### config.mk
export PLATFORM = asap7
export DESIGN_NAME = spi_master_ctrl
export DESIGN_NICKNAME = d
export VERILOG_FILES = /design/src/rtl/spi_pkg.sv /design/src/rtl/spi_phase_timer.sv /design/src/rtl/spi_master_ctrl.sv
export SDC_FILE = /design/constraint.sdc
export NUM_CORES = 1
export LEC_CHECK = 0
export BUFFER_PORTS_ARGS = -buffer_cell BUFx2_ASAP7_75t_R
export CORE_AREA = 1.5 1.5 9.7 9.9
export CORNER = BC
export CTS_BUF_LIST = BUFx8_ASAP7_75t_R
export CTS_CLUSTER_DIAMETER = 25
export CTS_CLUSTER_SIZE = 28
export DETAILED_ROUTE_END_ITERATION = 8
export DIE_AREA = 0 0 11.2 11.4
export PLACE_DENSITY = 0.82
export SLEW_MARGIN = 25
export SYNTH_ARGS = -nofsm -noshare
export SYNTH_HDL_FRONTEND = slang
export SYNTH_SLANG_ARGS = --single-unit
### constraint.sdc
# times in ps, capacitances in fF
create_clock -name clk -period 220 [get_ports clk]
set_input_delay 22 -clock clk [delete_from_list [all_inputs] [get_ports clk]]
set_output_delay 22 -clock clk [all_outputs]
set_load 0.5 [all_outputs]
### src/rtl/spi_pkg.sv
`default_nettype none
// ============================================================================
// Module      : spi_pkg
// Description : Shared constants, state encoding and frame builder for the
//               SPI register-access initiator.
// Revision    : 1.0 - initial release
// ============================================================================
package spi_pkg;

    // Frame geometry: one command byte followed by one data byte
    localparam int SPI_FRAME_BITS   = 16;
    localparam int SPI_ADDR_W       = 4;
    localparam int SPI_DATA_W       = 8;
    localparam int SPI_CMD_READ_BIT = 7;
    localparam int SPI_BITCNT_W     = 5;
    localparam int SPI_TIMER_W      = 8;

    // Controller states
    localparam int SPI_STATE_W = 3;
    localparam logic [SPI_STATE_W-1:0] ST_IDLE  = 3'd0;
    localparam logic [SPI_STATE_W-1:0] ST_SETUP = 3'd1;
    localparam logic [SPI_STATE_W-1:0] ST_HIGH  = 3'd2;
    localparam logic [SPI_STATE_W-1:0] ST_LOW   = 3'd3;
    localparam logic [SPI_STATE_W-1:0] ST_HOLD  = 3'd4;
    localparam logic [SPI_STATE_W-1:0] ST_GAP   = 3'd5;

    // Assemble the outgoing frame: {rw, 3'b000, addr, data}; reads send 0x00
    function automatic logic [SPI_FRAME_BITS-1:0] spi_build_frame(
        input logic                  rw,
        input logic [SPI_ADDR_W-1:0] addr,
        input logic [SPI_DATA_W-1:0] wdata
    );
        logic [SPI_DATA_W-1:0] cmd;
        logic [SPI_DATA_W-1:0] dat;
        cmd = '0;
        cmd[SPI_CMD_READ_BIT]   = rw;
        cmd[SPI_ADDR_W-1:0]     = addr;
        dat = rw ? '0 : wdata;
        return {cmd, dat};
    endfunction

endpackage : spi_pkg
`default_nettype wire

### src/rtl/spi_phase_timer.sv
`default_nettype none
// ============================================================================
// Module      : spi_phase_timer
// Description : Loadable down-counter pacing every timed controller phase.
//               A load reloads CLK_DIV-1; the count then runs down to 0 and
//               holds there, with tc flagging the final cycle of the phase.
// Revision    : 1.0 - initial release
// ============================================================================
module spi_phase_timer
    import spi_pkg::*;
#(
    parameter int CLK_DIV = 4
) (
    input  logic clk,
    input  logic rst_n,
    input  logic load,
    output logic tc
);

    localparam logic [SPI_TIMER_W-1:0] C_RELOAD = SPI_TIMER_W'(CLK_DIV - 1);

    logic [SPI_TIMER_W-1:0] r_count;

    // Reload on every state change, otherwise count down and park at zero
    always_ff @(posedge clk or negedge rst_n) begin
        if (!rst_n) begin
            r_count <= '0;
        end else if (load) begin
            r_count <= C_RELOAD;
        end else if (r_count != '0) begin
            r_count <= r_count - 1'b1;
        end
    end

    assign tc = (r_count == '0);

endmodule : spi_phase_timer
`default_nettype wire

### src/rtl/spi_master_ctrl.sv
`default_nettype none
// ============================================================================
// Module      : spi_master_ctrl
// Description : SPI initiator (CPOL=0/CPHA=1, MSB first, 16-bit frame) for
//               single register reads and writes. sclk is clk divided by
//               2*CLK_DIV; completion is signalled by a one-cycle done pulse.
//               Build option SPI_MASTER_MISO_SYNC_EN inserts a 2-flop
//               synchronizer on miso (CLK_DIV must then be at least 6).
// Revision    : 1.0 - initial release
// ============================================================================
module spi_master_ctrl
    import spi_pkg::*;
#(
    parameter int CLK_DIV = 4
) (
    input  logic                  clk,
    input  logic                  rst_n,
    input  logic                  start,
    input  logic                  rw,
    input  logic [SPI_ADDR_W-1:0] addr,
    input  logic [SPI_DATA_W-1:0] wdata,
    output logic                  busy,
    output logic                  done,
    output logic [SPI_DATA_W-1:0] rdata,
    output logic                  sclk,
    output logic                  mosi,
    input  logic                  miso,
    output logic                  cs
);

    logic [SPI_STATE_W-1:0]    r_state;
    logic [SPI_STATE_W-1:0]    w_next;
    logic                      w_load;
    logic                      w_tc;
    logic [SPI_BITCNT_W-1:0]   r_bit_cnt;
    logic [SPI_FRAME_BITS-1:0] r_tx;
    logic [SPI_DATA_W-1:0]     r_rx;
    logic                      r_is_read;
    logic                      r_sclk;
    logic                      r_mosi;
    logic                      r_cs;
    logic                      r_done;
    logic [SPI_DATA_W-1:0]     r_rdata;
    logic                      w_miso_s;
    logic                      w_accept;
    logic                      w_enter_high;
    logic                      w_sample;
    logic                      w_enter_gap;
    logic                      w_bits_left;

`ifdef SPI_MASTER_MISO_SYNC_EN
    logic r_miso_meta;
    logic r_miso_sync;

    // Two-flop synchronizer; sample point is unchanged so the margin shrinks
    always_ff @(posedge clk or negedge rst_n) begin
        if (!rst_n) begin
            r_miso_meta <= 1'b0;
            r_miso_sync <= 1'b0;
        end else begin
            r_miso_meta <= miso;
            r_miso_sync <= r_miso_meta;
        end
    end

    assign w_miso_s = r_miso_sync;
`else
    assign w_miso_s = miso;
`endif

    spi_phase_timer #(
        .CLK_DIV (CLK_DIV)
    ) u_phase_timer (
        .clk   (clk),
        .rst_n (rst_n),
        .load  (w_load),
        .tc    (w_tc)
    );

    assign w_bits_left = (r_bit_cnt < SPI_BITCNT_W'(SPI_FRAME_BITS));

    // Next-state selection; every timed phase ends on the timer terminal count
    always_comb begin
        w_next = r_state;
        case (r_state)
            ST_IDLE:  if (start) w_next = ST_SETUP;
            ST_SETUP: if (w_tc)  w_next = ST_HIGH;
            ST_HIGH:  if (w_tc)  w_next = ST_LOW;
            ST_LOW:   if (w_tc)  w_next = w_bits_left ? ST_HIGH : ST_HOLD;
            ST_HOLD:  if (w_tc)  w_next = ST_GAP;
            ST_GAP:   if (w_tc)  w_next = ST_IDLE;
            default:             w_next = ST_IDLE;
        endcase
    end

    // Every state change restarts the phase timer
    assign w_load       = (w_next != r_state);
    assign w_accept     = (r_state == ST_IDLE) && start;
    assign w_enter_high = w_load && (w_next == ST_HIGH);
    assign w_sample     = (r_state == ST_HIGH) && w_tc;
    assign w_enter_gap  = (r_state == ST_HOLD) && w_tc;

    // State register
    always_ff @(posedge clk or negedge rst_n) begin
        if (!rst_n) begin
            r_state <= ST_IDLE;
        end else begin
            r_state <= w_next;
        end
    end

    // Transmit shift register and bit counter; a bit leaves on each sclk rise
    always_ff @(posedge clk or negedge rst_n) begin
        if (!rst_n) begin
            r_tx      <= '0;
            r_bit_cnt <= '0;
            r_is_read <= 1'b0;
        end else if (w_accept) begin
            r_tx      <= spi_build_frame(rw, addr, wdata);
            r_bit_cnt <= '0;
            r_is_read <= rw;
        end else if (w_enter_high) begin
            r_tx      <= {r_tx[SPI_FRAME_BITS-2:0], 1'b0};
            r_bit_cnt <= r_bit_cnt + 1'b1;
        end
    end

    // Receive shift register; after 16 samples it holds the last 8 (data byte)
    always_ff @(posedge clk or negedge rst_n) begin
        if (!rst_n) begin
            r_rx <= '0;
        end else if (w_sample) begin
            r_rx <= {r_rx[SPI_DATA_W-2:0], w_miso_s};
        end
    end

    // Registered pins: sclk follows HIGH, mosi moves only on sclk rise, cs frames the transfer
    always_ff @(posedge clk or negedge rst_n) begin
        if (!rst_n) begin
            r_sclk <= 1'b0;
            r_mosi <= 1'b0;
            r_cs   <= 1'b1;
        end else begin
            if (w_accept) begin
                r_cs <= 1'b0;
            end else if (w_enter_gap) begin
                r_cs <= 1'b1;
            end
            if (w_enter_high) begin
                r_sclk <= 1'b1;
                r_mosi <= r_tx[SPI_FRAME_BITS-1];
            end else if (w_sample) begin
                r_sclk <= 1'b0;
            end
        end
    end

    // Completion pulse and read-result capture in the first GAP cycle
    always_ff @(posedge clk or negedge rst_n) begin
        if (!rst_n) begin
            r_done  <= 1'b0;
            r_rdata <= '0;
        end else begin
            r_done <= w_enter_gap;
            if (w_enter_gap && r_is_read) begin
                r_rdata <= r_rx;
            end
        end
    end

    assign busy  = (r_state != ST_IDLE);
    assign done  = r_done;
    assign rdata = r_rdata;
    assign sclk  = r_sclk;
    assign mosi  = r_mosi;
    assign cs    = r_cs;

endmodule : spi_master_ctrl
`default_nettype wire
Word-level counts from Yosys, hierarchy flattened --
Cells that the tools add are included.
Word-level totals: flip-flop bits (word level) 53, latch bits 0, memory bits (writable) 0, ROM bits 0, bits of input ports 17, logic and storage cells 53, memories kept 0
Cells by class: $add $sub $neg 2, $mul 0, divide/modulo/power cells 0, magnitude comparators 1, eq/ne operators 7, shift-type cells 0, mux-type cells 19, bitwise operators 0, reduce and logical (&&, ||, !) cells 13
Operators with widths (number):
- 16-bit 2-to-1 mux | 2
- 8-bit 2-to-1 mux | 3
- 3-bit 2-to-1 mux | 7
- 3-bit one-hot mux with 6 select lines | 1
- 5-bit 2-to-1 mux | 2
- 3-bit by 2-bit equality test with 1-bit output, second input constant | 3
- 8-bit logical NOT | 1
- 2-bit nonzero test | 4
- 8-bit nonzero test | 1
- 8-bit by 1-bit subtractor with 8-bit output, second input constant | 1
- 3-bit equality test, second input constant | 2
- 5-bit by 1-bit adder with 5-bit output, second input constant | 1
- 1-bit logical AND | 5
- 5-bit less-than comparator, second input constant | 1
- 1-bit 2-to-1 mux | 4
- 3-bit by 1-bit equality test with 1-bit output, second input constant | 1
- 3-bit logical NOT | 1
- 3-bit != test | 1
- 3-bit nonzero test | 1

Depth between registers and ports, before layout --
Gate-level depths: netlist (run 1).
depth in word-level cells 8, mapped depth 6, depth with buffers taken out 4

Cells and area by module --
From an unflattened synthesis (run 1), not the netlist that was laid out.
Second synthesis, totals: cells, all modules 261, area, all modules 39.672 um^2
By module, submodules not included:
- spi_master_ctrl | times used 1, cells an instance 220, area each 33.359 um^2
- spi_phase_timer | times used 1, cells an instance 41, area each 6.313 um^2

Least setup slack after synthesis (run 1) --
OpenSTA, ideal clock, no wires.
kind reg-to-reg, start reg u_phase_timer.r_count[0], end reg r_bit_cnt[4], setup time 14.6 ps, arrival 180.4 ps, data required time 205.4 ps, slack 25.0 ps, stages on the path, launching flop included 6, buffers on the path 1, path through DFFASRHQNx1 > AND4x2 > BUFx6f > AND5x1 > AND5x1 > AO21x2
Between the ends: longest elaborated chain between the ends 6, elaborated cells between the ends (all ways) 11, those cells by class eq/ne (2); mux (6); reduce/logical (3)
RTL lines:
- from (decl) | RTL line spi_phase_timer.sv:22 | logic [SPI_TIMER_W-1:0] r_count;
- from (signal assigned) | RTL line spi_phase_timer.sv:31 | r_count <= r_count - 1'b1;
- 8-bit logical NOT * | RTL line spi_phase_timer.sv:35 | assign tc = (r_count == '0);
- 3-bit 2-to-1 mux, on equally long branches
- 3-bit one-hot mux with 6 select lines * | RTL line spi_master_ctrl.sv:85 | case (r_state)
- 3-bit != test / 3-bit by 2-bit equality test with 1-bit output (equally long branches) | RTL line spi_master_ctrl.sv:97, spi_master_ctrl.sv:99
- 1-bit logical AND * | RTL line spi_master_ctrl.sv:99 | assign w_enter_high = w_load && (w_next == ST_HIGH);
- 2-bit nonzero test (no line) *
- to (signal assigned) | RTL line spi_master_ctrl.sv:124 | r_bit_cnt <= r_bit_cnt + 1'b1;
- to (decl) | RTL line spi_master_ctrl.sv:35 | logic [SPI_BITCNT_W-1:0] r_bit_cnt;
Mark *: on every way between the ends. The rest lies on a longest branch, timed or not. A chain may end at the register's enable or synchronous reset.

Final worst setup path (run 1) --
start reg u_phase_timer.r_count[6], end reg r_state[2]
Between the ends: longest elaborated chain between the ends 3, elaborated cells between the ends (all ways) 7, those cells by class mux (6); reduce/logical (1)
RTL lines:
- 8-bit logical NOT * | RTL line spi_phase_timer.sv:35
- 3-bit 2-to-1 mux, on equally long branches
- 3-bit one-hot mux with 6 select lines * | RTL line spi_master_ctrl.sv:85
- net w_next[2] | RTL line spi_master_ctrl.sv:32 | logic [SPI_STATE_W-1:0] w_next;
- to (signal assigned) | RTL line spi_master_ctrl.sv:108 | r_state <= w_next;
- to (decl) | RTL line spi_master_ctrl.sv:31 | logic [SPI_STATE_W-1:0] r_state;
Mark *: on every way through the listed nets, which the timed path passes. The rest lies on a longest branch.

==> impl_metrics.env, run 1 <==
export IMPL_status="complete, no violations"
export IMPL_critPathMaxStageDelay_ps=52
export IMPL_hold_path_class="primary input to flop"
export IMPL_synth_warnings=1
export IMPL_dp_hpwl_um=488
export IMPL_skew_ps=2.48
export IMPL_diodes=0
export IMPL_vias=2643
export IMPL_start_kind="flop"
export IMPL_die_area_um2=128
export IMPL_maxSlewViolCount=0
export IMPL_cts_clk_slew_worst_paths_ps=15
export IMPL_maxCapViolations=0
export IMPL_placed_area_um2=45.8
export IMPL_cp_arrival_ps=229
export IMPL_grt_setup_unrepaired="no"
export IMPL_port_buffers=29
export IMPL_cp_max_fo=14
export IMPL_grt_max_degree=28
export IMPL_wl_m4_um=68
export IMPL_setup_tns_ps=0
export IMPL_crit_chain="AND4x1, BUFx3, NAND2x2, BUFx3, OR5x1, NAND2x1"
export IMPL_mostFrequentLayoutCells="53 x DFFASRHQNx1, 53 x TIEHIx1, 40 x INVx1"
export IMPL_clock_sinks=53
export IMPL_ant_nets=0
export IMPL_power_mw=0.500
export IMPL_maxUsedRoutingLayer="M5"
export IMPL_grt_pass1_vias=2395
export IMPL_fillCellCount=341
export IMPL_htree_num_levels=2
export IMPL_worst_ep_required_time_ps=244
export IMPL_cts_tree="built"
export IMPL_rrSetupSlack_ps=14
export IMPL_drive_above_1_share_pct=34.1
export IMPL_synth_cells=259
export IMPL_netlist_area_um2=39.9
export IMPL_final_cell_area_um2=47.2
export IMPL_drc_errors=0
export IMPL_drtIter0Drc=122
export IMPL_ys_seq_area_share_pct=50.4
export IMPL_period_needed_ps=206
export IMPL_ir_drop_mv=4.75
export IMPL_root_buffer="BUFx8"
export IMPL_clk_latency_ps=38
export IMPL_io_pins=30
export IMPL_core_um2=66.0
export IMPL_cts_made_buffers=5
export IMPL_setup_slack_ps=14.4
export IMPL_crit_type="flop to flop"
export IMPL_period_share_pct=93.4
export IMPL_grt_ovfl_total=0
export IMPL_end_kind="flop"
export IMPL_setup_violations_final=0
export IMPL_cp_num_buf_inv=2
export IMPL_dieWidth_um=11.2
export IMPL_grtUsageTotal_pct=6.30
export IMPL_die_h_um=11.4
export IMPL_area_growth_pct=18.5
export IMPL_power_leakage_nw=24.9
export IMPL_wl_m2_um=248
export IMPL_path_common_cell="BUFx3"
export IMPL_grt_pass1_wl_um=1080
export IMPL_hold_viol_final=0
export IMPL_nets=368
export IMPL_drt_vias_per_instance=6.42
export IMPL_syn_area_per_cell_um2=0.154
export IMPL_clock_path_buffers=2
export IMPL_first_pass_iters=2
export IMPL_wl_m3_um=334
export IMPL_ys_types=36
export IMPL_maxSlewHeadroom_pct=71.2
export IMPL_synth_seq_cells=53
export IMPL_routed_wl_um=676
export IMPL_gp_congestion=0.525
export IMPL_ctsResizeCount=0
export IMPL_worst_slew_pin_transition_ps=92.0
export IMPL_wl_per_cell_um=1.64
export IMPL_placementRows=30
export IMPL_fmax_mhz=4860
export IMPL_dp_slack_ps=6.03
export IMPL_start_util_pct=60.4
export IMPL_critPathTopFamily="simple AND/OR/NAND/NOR gates"
export IMPL_crit_slowest_cell="DFFASRHQNx1"
export IMPL_powerDensity_nw_per_um2=10600
==> registers in the layout, summed over array words and instances (netlist names) <==
name	flops
r_is_read	1
r_tx	16
u_phase_timer.r_count	8
mosi	1
r_rx	8
r_bit_cnt	5
sclk	1
r_state	3
done	1
cs	1
rdata	8
==> logic make-up (layout without fill, tap and decap cells) <==
| family | after synthesis | in the layout | share of synthesized area (%) |
|---|---|---|---|
| simple gates | 88 | 89 | 22.6 |
| compound gates | 60 | 60 | 17.6 |
| buf+inv | 54 | 94 | 8.12 |
| flops | 53 | 53 | 50.4 |
| xor+xnor | 3 | 3 | 1.21 |
| other cells | 1 | 53 | 0.110 |
==> synthesized netlist by cell type (all sizes together) <==
library cell,count,area (um2)
DFFASRHQN,53,20.1
INV,40,1.75
OA21,21,2.14
NAND2,19,1.72
AND3,14,1.22
BUF,14,1.49
AND2,13,1.14
NOR2,11,0.962
AO21,10,0.889
OA211,10,1.17
AO221,9,1.37
OR3,7,0.744
AND4,5,0.569
OR5,5,0.583
AND5,4,0.816
NOR3,4,0.642
OR2,4,0.350
AOI211,3,0.525
OAI21,3,0.350
XNOR2,3,0.481
AOI21,2,0.233
AO32,1,0.117
AOI221,1,0.204
NAND3,1,0.160
OR4,1,0.102
TIEHI,1,0.0437
==> per-stage QoR <==
stage | cells | hold WS, ps | util (%)
after floorplan | 311 | -3.79 | -
after global placement | 400 | 36.9 | 69.3
after detailed placement | 400 | 37.4 | 69.3
after CTS | 411 | 2.41 | 71.4
after global routing | 412 | 0.422 | 71.5
final | 412 | 2.47 | 71.5
==> where the power goes <==
part,internal (mW),switching (mW)
clock network,0.112,0.126
registers,0.227,0.00261
logic,0.0113,0.0209
==> layout make-up <==
type / count / area, um2 / share of cell area [%]
inverters: 40 / 1.75 / 3.70
flip-flops and latches: 53 / 20.1 / 42.5
multi-input cells: 152 / 16.6 / 35.1
well taps: 60 / 1.75 / 3.70
clock inverters: 3 / 0.248 / 0.525
clock buffers: 5 / 0.875 / 1.85
repair buffers: 46 / 3.62 / 7.65
tie cells: 53 / 2.32 / 4.91
==> final timing paths <==
kind / endpoint / cells after the start / start
setup / recovery: r_state[2]$_DFF_PN0_ / 6 / u_phase_timer.r_count[6]$_DFFE_PN0P_
hold / removal: r_tx[9]$_DFFE_PN0P_ / 2 / addr[1]
setup reg to reg: r_state[2]$_DFF_PN0_ / 6 / u_phase_timer.r_count[6]$_DFFE_PN0P_
hold reg to reg: u_phase_timer.r_count[7]$_DFFE_PN0P_ / 1 / u_phase_timer.r_count[7]$_DFFE_PN0P_
max in group asynchronous: rdata[4]$_DFFE_PN0P_ / 3 / rst_n
min in group asynchronous: r_bit_cnt[2]$_DFFE_PN0P_ / 2 / rst_n
==> layer usage <==
layer  track usage [%]  up-vias
M7                   0        -
M4                1.93       19
M5                2.11        0
M6                   0        0
M3                12.4      174
M2                14.4     1435
M1                   -     1015
==> repair_timing <==
action                                  in CTS  in global routing
endpoints found under the hold margin       21                  0
hold buffers                                 3                  0
setup buffers                                0                  0
endpoints found under the setup margin       0                  5
Power figures use the tool's default switching activity.
==> run 2: changes to the inputs <==
Settings changed: CORE_AREA 1.5 1.5 9.7 9.9 to 1.5 1.5 9.9 10.1, CTS_BUF_LIST BUFx8_ASAP7_75t_R to not set, DIE_AREA 0 0 11.2 11.4 to 0 0 11.4 11.6, PLACE_DENSITY 0.82 to 0.79.
==> run 2 against run 1 <==
Compared with the run above: sequential power hardly changed; largest power group is now sequential cells; flip-flop and latch count is the same; hold slack better by 0.59 ps; highest routed layer unchanged.
==> impl_metrics.env, run 2 (same netlist as run 1, synthesis figures left out) <==
export IMPL_wl_m2_um=263
export IMPL_wl_m3_um=331
export IMPL_wl_m4_um=59
export IMPL_htree_num_levels=2
export IMPL_die_h_um=11.6
export IMPL_worst_ep_required_time_ps=250
export IMPL_placementRows=31
export IMPL_status="complete, no violations"
export IMPL_skew_ps=4.24
export IMPL_cts_made_buffers=5
export IMPL_drt_vias_per_instance=6.26
export IMPL_ant_nets=0
export IMPL_grt_pass1_vias=2374
export IMPL_clock_path_buffers=2
export IMPL_fmax_mhz=4810
export IMPL_top_register="r_tx"
export IMPL_period_share_pct=94.6
export IMPL_nets=384
export IMPL_grt_setup_unrepaired="no"
export IMPL_period_needed_ps=208
export IMPL_setup_violations_final=0
export IMPL_routed_wl_um=674
export IMPL_maxSlewHeadroom_pct=73.5
export IMPL_cp_arrival_ps=238
export IMPL_core_um2=70.1
export IMPL_start_util_pct=56.9
export IMPL_port_buffers=29
export IMPL_mostFrequentLayoutCells="53 x DFFASRHQNx1, 53 x TIEHIx1, 52 x BUFx2"
export IMPL_crit_type="flop to flop"
export IMPL_drtIter0Drc=110
export IMPL_ir_drop_mv=2.62
export IMPL_hold_path_class="primary input to flop"
export IMPL_die_area_um2=132
export IMPL_cts_setup_buffers=0
export IMPL_largest_register_ffs=16
export IMPL_placed_cells=404
export IMPL_end_kind="flop"
export IMPL_gp_congestion=0.524
export IMPL_diodes=0
export IMPL_root_buffer="BUFx2"
export IMPL_grt_pass1_wl_um=1120
export IMPL_cp_max_fo=19
export IMPL_clk_latency_ps=43
export IMPL_cts_clk_slew_worst_paths_ps=36
export IMPL_hold_viol_final=0
export IMPL_dp_hpwl_um=493
export IMPL_final_cell_count_no_fill=430
export IMPL_ctsResizeCount=0
export IMPL_cts_tree="built"
export IMPL_drc_errors=0
export IMPL_start_kind="flop"
export IMPL_fillCellCount=360
export IMPL_wl_per_cell_um=1.57
export IMPL_drive_above_1_share_pct=37.2
export IMPL_power_leakage_nw=25.6
export IMPL_worst_slew_pin_transition_ps=84.8
export IMPL_dieWidth_um=11.4
export IMPL_maxSlewViolCount=0
export IMPL_area_growth_pct=21.1
export IMPL_setup_tns_ps=0
export IMPL_grtUsageTotal_pct=6.22
export IMPL_clock_sinks=53
export IMPL_powerDensity_nw_per_um2=9720
export IMPL_grt_max_degree=37
export IMPL_grt_ovfl_total=0
export IMPL_first_pass_iters=4
export IMPL_maxCapViolations=0
export IMPL_vias=2692
export IMPL_io_pins=30
## run 2: where the power goes
| part | internal, mW | total, mW | leakage, nW | switching (mW) |
|---|---|---|---|---|
| Sequential | 0.226 | 0.229 | 5.67 | 0.00268 |
| Combinational | 0.0153 | 0.0374 | 19.3 | 0.0221 |
| Clock | 0.0870 | 0.203 | 0.680 | 0.116 |
## run 2: critical path, cell delays in order, from the launching register on
cell,delay [ps]
DFFASRHQNx1,54
AND4x2,40
AND4x2,38
BUFx6f,22
OR2x2,18
OA211x2,19
## run 2: worst paths after layout
path                                                 startpoint                                   end  slack, ps  cells past startpoint
setup / recovery           u_phase_timer.r_count[1]$_DFFE_PN0P_                  r_tx[12]$_DFFE_PN0P_         12                      5
hold / removal                                         wdata[3]                   r_tx[3]$_DFFE_PN0P_          3                      3
setup reg to reg           u_phase_timer.r_count[1]$_DFFE_PN0P_                  r_tx[12]$_DFFE_PN0P_         12                      5
hold reg to reg            u_phase_timer.r_count[7]$_DFFE_PN0P_  u_phase_timer.r_count[7]$_DFFE_PN0P_         38                      1
max in group asynchronous                                 rst_n                   r_tx[5]$_DFFE_PN0P_        148                      6
min in group asynchronous                                 rst_n                        cs$_DFFE_PN1P_         14                      5
## run 2: what timing repair did
item / CTS / global route
endpoints found under the hold margin: 24 / 6
endpoints found under the setup margin: 0 / 0
hold buffers: 12 / 6
## run 2: per-layer routing
| metal | GRT usage, % | part of all wire (%) | vias to the layer above |
|---|---|---|---|
| M1 | - | - | 1044 |
| M2 | 14.9 | 39 | 1483 |
| M3 | 12.2 | 49 | 142 |
| M4 | 1.79 | 8.8 | 23 |
| M5 | 1.51 | 2.8 | 0 |
| M6 | 0 | 0 | 0 |
| M7 | 0 | 0 | - |
## run 2: layout make-up
cell class | instances | area [um2] | area share (%)
clock inverter | 1 | 0.102 | 0.211
tie | 53 | 2.32 | 4.80
multi-input combinational | 151 | 16.5 | 34.2
inverter | 40 | 1.75 | 3.62
sequential | 53 | 20.1 | 41.6
clock buffer | 7 | 0.773 | 1.60
timing repair buffer | 63 | 4.94 | 10.2
tap | 62 | 1.81 | 3.75
## run 2: stage by stage
stage | utilization (%) | setup slack, ps | hold WS [ps] | area, um2 | total power, mW
2_1_floorplan | - | 25.0 | -3.79 | 42.1 | 0.251
3_3_place_gp | 65.8 | 21.8 | 29.4 | 46.1 | 0.266
3_5_place_dp | 65.8 | 19.7 | 29.7 | 46.1 | 0.266
4_1_cts | 68.3 | 13.7 | 0.942 | 47.8 | 0.469
5_1_grt | 68.9 | 7.47 | 0.423 | 48.3 | 0.486
6_report | 68.9 | 12.0 | 3.06 | 48.3 | 0.469
==> run 3: changes to the inputs <==
Settings changed: CORE_AREA 1.5 1.5 9.9 10.1 to 1.5 1.5 11.6 11.8, DIE_AREA 0 0 11.4 11.6 to 0 0 13.1 13.3, PLACE_DENSITY 0.79 to not set.
==> run 3 against run 2 <==
Compared with the run above: power fell by 5.9%; largest power group unchanged; die area rose by 32%; core utilization fell by 21 points; sequential share of layout area barely moved; maximum frequency rose by 3.1%; critical path type unchanged.
==> impl_metrics.env, run 3 (same netlist as run 1, synthesis figures left out) <==
export IMPL_crit_chain="AND4x2, BUFx3, AND5x2, OA21x2"
export IMPL_period_needed_ps=202
export IMPL_cp_num_buf_inv=1
export IMPL_final_cell_count_no_fill=439
export IMPL_start_kind="flop"
export IMPL_gp_congestion=0.501
export IMPL_swShare_pct=32.2
export IMPL_io_pins=30
export IMPL_fmax_mhz=4960
export IMPL_grtUsageTotal_pct=4.92
export IMPL_maxSlewHeadroom_pct=60.6
export IMPL_mostFrequentLayoutCells="53 x DFFASRHQNx1, 53 x TIEHIx1, 51 x BUFx2"
export IMPL_cp_max_fo=17
export IMPL_powerDensity_nw_per_um2=9140
export IMPL_power_leakage_nw=25.4
export IMPL_period_share_pct=91.7
export IMPL_clkPwrFrac_pct=39.7
export IMPL_htree_num_levels=2
export IMPL_vias=2687
export IMPL_grt_ovfl_total=0
export IMPL_hold_viol_final=0
export IMPL_cp_arrival_ps=233
export IMPL_intPower_mw=0.299
export IMPL_dieWidth_um=13.1
export IMPL_critPathMaxStageDelay_ps=54
export IMPL_end_kind="flop"
export IMPL_crit_type="flop to flop"
export IMPL_status="complete, no violations"
export IMPL_seqPwrFrac_pct=51.8
export IMPL_crit_slowest_cell="AND5x2"
export IMPL_cts_setup_buffers=0
export IMPL_maxCapViolations=0
export IMPL_setup_tns_ps=0
export IMPL_root_buffer="BUFx2"
export IMPL_wl_m4_um=52
export IMPL_wl_m3_um=325
export IMPL_hold_path_class="primary input to asynchronous set/reset pin"
export IMPL_grt_setup_unrepaired="no"
export IMPL_drt_vias_per_instance=6.12
export IMPL_p_sw_mw=0.142
export IMPL_maxSlewViolCount=0
export IMPL_placementRows=37
export IMPL_pwr_share_comb_pct=8.5
export IMPL_cts_clk_slew_worst_paths_ps=35
export IMPL_largest_register_ffs=16
export IMPL_first_pass_iters=3
export IMPL_port_buffers=29
export IMPL_wl_per_cell_um=1.55
export IMPL_drc_errors=0
export IMPL_cts_tree="built"
export IMPL_grt_pass1_wl_um=1120
export IMPL_cts_made_buffers=5
export IMPL_routed_wl_um=682
export IMPL_worst_slew_pin_transition_ps=126
export IMPL_top_register="r_tx"
export IMPL_ir_drop_mv=4.08
export IMPL_skew_ps=4.31
export IMPL_placed_cells=414
export IMPL_diodes=0
export IMPL_clk_latency_ps=43
export IMPL_wl_m2_um=283
export IMPL_die_h_um=13.3
export IMPL_nets=381
export IMPL_critPathTopFamily="simple AND/OR/NAND/NOR gates"
export IMPL_final_core_util_pct=48.2
export IMPL_die_area_um2=174
export IMPL_rr_startpoint="u_phase_timer.r_count[1]$_DFFE_PN0P_"
export IMPL_setup_violations_final=0
export IMPL_drive_above_1_share_pct=36.7
export IMPL_dp_hpwl_um=498
export IMPL_ant_nets=0
export IMPL_worst_ep_required_time_ps=251
export IMPL_area_growth_pct=21.2
export IMPL_grt_pass1_vias=2409
export IMPL_cp_startpoint="u_phase_timer.r_count[1]$_DFFE_PN0P_"
export IMPL_grt_max_degree=36
export IMPL_core_um2=100
export IMPL_clock_path_buffers=2
export IMPL_drtIter0Drc=49
export IMPL_clock_sinks=53
export IMPL_start_util_pct=39.7
run 3: path summary, 6_finish.rpt:
path	cells after the start	end	slack, ps
hold reg to reg	1	u_phase_timer.r_count[7]$_DFFE_PN0P_	38
min in group clk	3	r_tx[7]$_DFFE_PN0P_	5
max in group asynchronous	3	r_state[1]$_DFF_PN0_	142
setup reg to reg	4	r_rx[1]$_DFFE_PN0P_	18
setup / recovery	4	r_rx[1]$_DFFE_PN0P_	18
hold / removal	2	r_tx[8]$_DFFE_PN0P_	3
run 3: metal layers:
layer | share of wire (%) | up-vias | GRT usage, %
M7 | 0 | - | 0
M6 | 0 | 0 | 0
M5 | 2.9 | 0 | 1.53
M4 | 7.6 | 21 | 1.88
M3 | 48 | 119 | 9.33
M2 | 41 | 1509 | 11.5
M1 | - | 1038 | -
run 3: layout make-up:
cell class | instances | area [um2]
fillers | 526 | 52.0
flip-flops and latches | 53 | 20.1
multi-input cells | 151 | 16.5
repair buffers | 60 | 4.81
tie cells | 53 | 2.32
well taps | 74 | 2.16
inverters | 40 | 1.75
clock buffers | 6 | 0.539
clock inverters | 2 | 0.160
run 3: stage by stage:
stage | cell area, um2 | setup WS, ps | power [mW] | hold WS (ps)
floorplan | 42.1 | 25.0 | 0.251 | -3.79
global placement | 46.4 | 23.2 | 0.267 | 37.4
detailed placement | 46.4 | 22.8 | 0.267 | 37.5
CTS | 48.1 | 17.2 | 0.446 | 1.50
global route | 48.3 | 10.4 | 0.461 | 0.450
finish | 48.3 | 18.3 | 0.441 | 2.67
run 3: power groups by stage:
stage	clock network [mW]	registers (mW)	logic (mW)
6_report	0.175	0.229	0.0376
5_1_grt	0.192	0.229	0.0404
4_1_cts	0.181	0.229	0.0364
3_5_place_dp	0	0.236	0.0311
3_3_place_gp	0	0.236	0.0309
2_1_floorplan	0	0.236	0.0153
run 3: what timing repair did:
action	CTS	global route
hold buffers	14	3
hold endpoints to repair	44	3
gates resized for setup	0	0
